--- src/rtl/bin2bcd_seq_if.sv ---
// Handshake and result bundle for the sequential binary-to-BCD converter.
// Signals: start/bin_in (request side), ready/done (handshake status),
// overflow and number_0..3 (registered result digits, ones..thousands).
interface bin2bcd_seq_if #(
    parameter int BIN_WIDTH = 14
);
    logic                 start;
    logic [BIN_WIDTH-1:0] bin_in;
    logic                 ready;
    logic                 done;
    logic                 overflow;
    logic [3:0]           number_0;
    logic [3:0]           number_1;
    logic [3:0]           number_2;
    logic [3:0]           number_3;

    // Requester: drives the request, observes status and result.
    modport master (
        output start, bin_in,
        input  ready, done, overflow, number_0, number_1, number_2, number_3
    );

    // Converter: accepts the request, drives status and result.
    modport slave (
        input  start, bin_in,
        output ready, done, overflow, number_0, number_1, number_2, number_3
    );
endinterface

--- src/rtl/bin2bcd_seq.sv ---
// Sequential double-dabble binary-to-BCD converter feeding a 4-digit display.
// Latency: done and new digits BIN_WIDTH+2 edges after the accepting edge (edge
// counted as 1); ready only in IDLE, so a start while busy is ignored, not queued.
// Ports: clk, reset (sync, active-high), bus (bin2bcd_seq_if.slave: start, bin_in,
// ready, done, overflow, number_0..3). Macro BIN2BCD_BLANK_EN enables
// leading-zero blanking (blank code 4'hF); default build emits plain BCD.
module bin2bcd_seq #(
    parameter int BIN_WIDTH = 14
) (
    input logic           clk,
    input logic           reset,
    bin2bcd_seq_if.slave  bus
);
    localparam int CW = $clog2(BIN_WIDTH + 1);
    localparam logic [CW-1:0] LAST = CW'(BIN_WIDTH - 1);

    typedef enum logic [1:0] {IDLE, SHIFT, LOAD} state_t;

    state_t               state;
    state_t               state_nxt;
    logic [BIN_WIDTH-1:0] shift_reg;
    logic [15:0]          scratch;
    logic [15:0]          adj;
    logic [15:0]          disp;
    logic [CW-1:0]        cnt;
    logic                 ovf_pend;

    // State register
    always_ff @(posedge clk) begin
        if (reset) begin
            state <= IDLE;
        end else begin
            state <= state_nxt;
        end
    end

    // Next state and handshake
    always_comb begin
        state_nxt = state;
        bus.ready = 1'b0;
        case (state)
            IDLE: begin
                bus.ready = 1'b1;
                if (bus.start) begin
                    state_nxt = SHIFT;
                end
            end
            SHIFT: begin
                if (cnt == LAST) begin
                    state_nxt = LOAD;
                end
            end
            LOAD:    state_nxt = IDLE;
            default: state_nxt = IDLE;
        endcase
    end

    // Add-3 correction on every nibble that would reach >=10 after the shift.
    always_comb begin
        adj = scratch;
        for (int i = 0; i < 4; i++) begin
            if (scratch[4*i +: 4] >= 4'd5) begin
                adj[4*i +: 4] = scratch[4*i +: 4] + 4'd3;
            end
        end
    end

    // Display value: saturate to 9999 on overflow; the scratch register only
    // holds four digits, so the out-of-range flag is taken from the captured
    // value rather than from a carry out of the BCD register.
    always_comb begin
        disp = ovf_pend ? 16'h9999 : scratch;
`ifdef BIN2BCD_BLANK_EN
        if (!ovf_pend && disp[15:12] == 4'd0) begin
            disp[15:12] = 4'hF;
            if (disp[11:8] == 4'd0) begin
                disp[11:8] = 4'hF;
                if (disp[7:4] == 4'd0) begin
                    disp[7:4] = 4'hF;
                end
            end
        end
`endif
    end

    // Datapath and registered outputs
    always_ff @(posedge clk) begin
        if (reset) begin
            shift_reg    <= '0;
            scratch      <= '0;
            cnt          <= '0;
            ovf_pend     <= 1'b0;
            bus.done     <= 1'b0;
            bus.overflow <= 1'b0;
            bus.number_0 <= 4'd0;
            bus.number_1 <= 4'd0;
            bus.number_2 <= 4'd0;
            bus.number_3 <= 4'd0;
        end else begin
            bus.done <= 1'b0;
            case (state)
                IDLE: begin
                    if (bus.start) begin
                        shift_reg <= bus.bin_in;
                        scratch   <= '0;
                        cnt       <= '0;
                        ovf_pend  <= 32'(bus.bin_in) > 32'd9999;
                    end
                end
                SHIFT: begin
                    {scratch, shift_reg} <= {adj, shift_reg} << 1;
                    cnt                  <= cnt + CW'(1);
                end
                LOAD: begin
                    bus.number_0 <= disp[3:0];
                    bus.number_1 <= disp[7:4];
                    bus.number_2 <= disp[11:8];
                    bus.number_3 <= disp[15:12];
                    bus.overflow <= ovf_pend;
                    bus.done     <= 1'b1;
                end
                default: ;
            endcase
        end
    end
endmodule

--- src/flat_wrapper.sv ---
// flat-port wrapper written by rule: the top's interface ports become plain ports
module bin2bcd_seq_flat 
#(
    parameter int BIN_WIDTH = 14
)
  (clk, reset, bus_start, bus_bin_in, bus_ready, bus_done, bus_overflow, bus_number_0, bus_number_1, bus_number_2, bus_number_3);
  bin2bcd_seq_if #(.BIN_WIDTH(BIN_WIDTH)) bus_i ();
  input logic clk;
  input logic reset;
  input wire logic [$bits(bus_i.start)-1:0] bus_start;
  input wire logic [$bits(bus_i.bin_in)-1:0] bus_bin_in;
  output wire logic [$bits(bus_i.ready)-1:0] bus_ready;
  output wire logic [$bits(bus_i.done)-1:0] bus_done;
  output wire logic [$bits(bus_i.overflow)-1:0] bus_overflow;
  output wire logic [$bits(bus_i.number_0)-1:0] bus_number_0;
  output wire logic [$bits(bus_i.number_1)-1:0] bus_number_1;
  output wire logic [$bits(bus_i.number_2)-1:0] bus_number_2;
  output wire logic [$bits(bus_i.number_3)-1:0] bus_number_3;
  assign bus_i.start = bus_start;
  assign bus_i.bin_in = bus_bin_in;
  assign bus_ready = bus_i.ready;
  assign bus_done = bus_i.done;
  assign bus_overflow = bus_i.overflow;
  assign bus_number_0 = bus_i.number_0;
  assign bus_number_1 = bus_i.number_1;
  assign bus_number_2 = bus_i.number_2;
  assign bus_number_3 = bus_i.number_3;
  bin2bcd_seq #(.BIN_WIDTH(BIN_WIDTH)) u_core (.clk(clk), .reset(reset), .bus(bus_i));
endmodule
--- config.mk ---
export PLATFORM = ihp-sg13g2
export DESIGN_NAME = bin2bcd_seq_flat
export DESIGN_NICKNAME = d
export VERILOG_FILES = /design/src/rtl/bin2bcd_seq_if.sv /design/src/rtl/bin2bcd_seq.sv /design/src/flat_wrapper.sv
export SDC_FILE = /design/constraint.sdc
export NUM_CORES = 1
export LEC_CHECK = 0
export BUFFER_PORTS_ARGS = -buffer_cell sg13g2_buf_4
export CAP_MARGIN = 20
export CORE_MARGIN = 20
export CORE_UTILIZATION = 45
export CTS_BUF_LIST = sg13g2_buf_4 sg13g2_buf_8 sg13g2_buf_16
export DETAILED_ROUTE_END_ITERATION = 8
export PLACE_DENSITY = 0.68
export RECOVER_POWER = 50
export SYNTH_ARGS = -nofsm -noshare
export SYNTH_HDL_FRONTEND = slang
export SYNTH_SLANG_ARGS = --single-unit
--- constraint.sdc ---
create_clock -name clk -period 1.15 [get_ports clk]
set_clock_uncertainty 0.2 [all_clocks]
set_input_delay 0.23 -clock clk [delete_from_list [all_inputs] [get_ports clk]]
set_output_delay 0.23 -clock clk [all_outputs]
set_load 0.02 [all_outputs]
## Word-level counts from Yosys, hierarchy flattened

Cells that the tools add are included.

| operators by class | value |
|---|---|
| equal/unequal tests | 5 |
| magnitude comparators | 5 |
| add/subtract/negate cells | 5 |
| reduce and logical (&&, ||, !) cells | 5 |
| mux-type cells | 16 |

Operator list:

| kind | number |
|---|---|
| $mux W16 | 2 |
| $pmux W16 S2 | 1 |
| $pmux W14 S2 | 1 |
| $ge A4 B3 Y1 const B | 4 |
| $mux W4 | 4 |
| $gt A14 B14 Y1 const B | 1 |
| $mux W14 | 1 |
| $add A4 B2 Y4 const B | 3 |
| $pmux W4 S2 | 1 |
| $reduce_and A2 Y1 | 3 |
| $add A4 B1 Y4 const B | 1 |
| $eq A4 B4 Y1 const B | 1 |
| $mux W2 | 2 |
| $pmux W2 S2 | 1 |
| $add A3 B2 Y3 const B | 1 |
| $mux W3 | 1 |
| $eq A2 B1 Y1 const B | 1 |
| $eq A2 B2 Y1 const B | 1 |
| $logic_not A2 Y1 | 1 |
| $mux W1 | 2 |
| $ne A2 B1 Y1 const B | 1 |
| $ne A2 B2 Y1 const B | 1 |
| $reduce_bool A2 Y1 | 1 |

| storage, ports and cells | value |
|---|---|
| word-level logic and storage cells | 47 |
| flip-flop bits (word level) | 55 |
| output and inout port bits | 19 |

## Depth between registers and ports, before layout

| depth | value |
|---|---|
| word-level depth | 3 |
| gate-level depth with buffers | 6 |

## Worst setup path after synthesis

Ideal clock, no wire load.

| path | value |
|---|---|
| path type | flip-flop to flip-flop |
| start point | register u_core.state[0] |
| end point | register u_core.scratch[14] |
| buffers on the path | 2 |
| stages on the path, launching flop included | 7 |
| path slack | 65 ps |
| data arrival time | 757 ps |
| clock period less this slack | 1,085 ps |
| path through | dfrbpq_1 > buf_16 > or2_1 > a21oi_2 > buf_8 > a22oi_1 > o21ai_1 |

| between the ends | value |
|---|---|
| word-level cells in the longest chain between the ends | 3 |

Ends and longest elaborated chain:

| what | line | RTL |
|---|---|---|
| start, declared | bin2bcd_seq.sv:19 | `state_t state;` |
| start signal, assigned | bin2bcd_seq.sv:33 | `state <= state_nxt;` |
| $eq A2 B1 Y1 or $logic_not A2 Y1 (tied branches) | bin2bcd_seq.sv:101 | `case (state)` |
| $reduce_bool A2 Y1 (no source line) or $ne A2 B2 Y1 (tied branches) | n/a |  |
| $reduce_and A2 Y1 (no source line) | n/a |  |
| end signal, assigned | bin2bcd_seq.sv:111 | `{scratch, shift_reg} <= {adj, shift_reg} << 1;` |
| end, declared | bin2bcd_seq.sv:22 | `logic [15:0] scratch;` |

Several ways; a longest one is shown, not always the timed one.
A chain may end at the register's enable or synchronous reset.

## Final worst setup path

| path | value |
|---|---|
| start point | register u_core.state[0] |
| end point | register u_core.scratch[10] |

The elaborated chain is that of the path after synthesis.

==> impl_metrics.ini <==
[finish]
drive_gt1_share_pct = 16.55
syn2layout_area_growth_pct = 27.62
finalCoreUtilization_pct = 59.43
finalNetCount = 435
diodes = 0
stdcell_count = 417
largest_reg_flops = 16

[sta]
worst_slew_pin_slew_ns = 0.1669
min_period_ns = 1.179
worst_slack_ns = -0.02853
setup_violations = 12
finalCritPeriodShare_pct = 102.5
rsz0062_at_grt = yes
drv_fanout = 0
hold_violations = 0
whs_ns = 0.04033
slew_viol_final = 0
slew-limit-headroom_pct = 93.34
fmax_ghz = 0.8485

[drt]
metal2Wirelength_um = 4442
drt_wl_total_um = 8469
wl_metal4_um = 121
ant_nets = 0
vias_per_cell = 5.422
vias = 2261
top_layer = Metal4
avgRoutedWirePerCell_um = 20.31
drt_pass1_iterations = 4
routed-wl-metal3_um = 3905
drc = 0
drt_iter0_drc = 110

[worst_setup_path]
critPathSlowestCell = dfrbpq_2
end_kind = flip-flop
arrival_ns = 1.08
worstSetupPathType = reg2reg
cp.required_ns = 1.05
cpPeakStageDelay_ns = 0.22
critPathLaunchType = flip-flop
critPathMaxFanout = 7
crit_top_cell = buf_8
path_cells = buf_2, or2_1, a21oi_2, buf_8, buf_8, nand2_1, o21ai_1

[placement]
post-place-ws_ns = -0.02701
hpwlAfterDp_um = 6336
io_buffers = 35
gp_congestion = 0.5252
post-place-cells = 390

[logic_synthesis]
netlist.area_leader.share_pct = 54.19
synth_area_sq_mm = 0.004973
synth_ff_type = dfrbpq_1
synth.largest_area_cell = dfrbpq_1
yosys_warnings = 1
syn_avg_cell_area_sq_um = 17.51
synth_commonest_cells = dfrbpq_1, nor2_1, nand2_1, a22oi_1, a21oi_1
ys_seq_elements = 55
ys_seq_area_share_pct = 54.19
synthMostInstantiatedCell = dfrbpq_1
synth_area_leaders = dfrbpq_1, mux2_1, a22oi_1
synthCells = 284
synth.distinct_cells = 30

[status]
violations = negative setup slack
run_status = finished, violations left

[clocking]
cts_tree = done
clock_tree.buffer_depth = 2
root_buffer = buf_4
clk_pin_slew_ns = 0.05
htree_levels = 3
clock_latency_ns = 0.24
clock-sinks = 55
cts_buffers = 9

[floorplanning]
core_area_sq_mm = 0.01068
ios = 36
dieArea_sq_mm = 0.02106
start_util_pct = 46.57
fp-row-count = 27
die_x_um = 145.1
tap_cells = 0
die_h_um = 145.1

[pwr]
p_leak_nw = 296.2
ir_drop_mv = 5.758
p_per_area_mw_per_mm2 = 570.2

[flow_run]
cap_violations = 0

[global_route]
grt_start_max_net_pins = 9
grt_pass1_wl_um = 13680
antenna_found_initial = 0
grt_pass1_vias = 2256
grt_use_total_pct = 5.589
gr-total-overflow = 0

[worst_hold_path]
min_path_type = in2reg
-- cell usage in the layout (no fill, tap or decap), types with 4 or more instances in the layout --
master    instances
or2_1             4
nor2_1           26
nand2_1          23
nor2b_1           5
nand3b_1         10
dfrbpq_1         53
buf_8            13
nor3_1           16
a21oi_1          19
buf_4            27
inv_1            18
mux2_1           15
o21ai_1          19
nand2b_1          5
nand3_1           5
a22oi_1          22
buf_2            12
tiehi            55
buf_1            40
-- cell type report --
type,instances,area (sq um)
clock buffer,9,130.6
clock inverter,1,5.443
fill,621,4333
inverter,18,99.79
multi-input combinational,194,1985
sequential,55,2698
tie,55,399.2
timing repair buffer,85,1029
-- final timing paths --
check / start / endpoint / slack [ns] / depth (start not counted)
worst max register to register: u_core.state[0] / u_core.scratch[10] / -0.03 / 7
worst min register to register: u_core.bus.number_0[1] / u_core.bus.number_0[1] / 0.09 / 2
worst min-delay path: bus_bin_in[0] / u_core.shift_reg[0] / 0.04 / 5
worst max-delay path: u_core.state[0] / u_core.scratch[10] / -0.03 / 7
-- through the flow --
step | cell area (sq um) | TNS (ns) | power, mW
2_1_floorplan | 5365 | 0 | 2.835
3_3_place_gp | 6027 | 0 | 2.917
3_5_place_dp | 6027 | -0.1380 | 2.921
4_1_cts | 6280 | -0.006379 | 3.621
5_1_grt | 6347 | -1.253 | 3.735
6_report | 6347 | -0.1390 | 3.619
-- critical path, delay by kind of cell, from the launching register on --
family / cells / cell delay (ns)
and+or+nand+nor: 2 / 0.18
buffers and inverters: 3 / 0.28
DFF: 1 / 0.22
AOI/OAI and AO/OA: 2 / 0.16
-- logic make-up (layout without fill, tap and decap cells) --
family          Yosys count  after routing  synth area share (%)
other cells               1             55                0.1460
buf+inv                  34            113                 6.714
simple gates            113            113                 20.14
compound gates           63             63                 12.46
flops                    55             55                 54.19
xor+xnor                  3              3                0.8757
mux                      15             15                 5.473
-- power breakdown --
part           switching, mW  total [mW]  internal, mW
logic                  0.125       0.283         0.158
clock network          0.395       0.687         0.291
registers             0.0202        2.65          2.63
total                  0.540        3.62          3.08
-- routing by layer --
| layer | vias up | track usage, % |
|---|---|---|
| Metal1 | 1236 | - |
| Metal5 | - | 0 |
| Metal2 | 994 | 13.29 |
| Metal4 | 0 | 0 |
| Metal3 | 31 | 9.478 |
-- timing repair --
| item | 4_1_cts | 5_1_grt |
|---|---|---|
| endpoints found under the setup margin | 27 | 37 |
| setup buffers | 4 | 12 |
| gates cloned | 0 | 0 |
| endpoints found under the hold margin | 3 | 0 |
| hold buffers | 1 | 0 |
| gates resized for setup | 12 | 16 |
| pin swaps | 5 | 8 |
(Power assumes the default switching activity.)
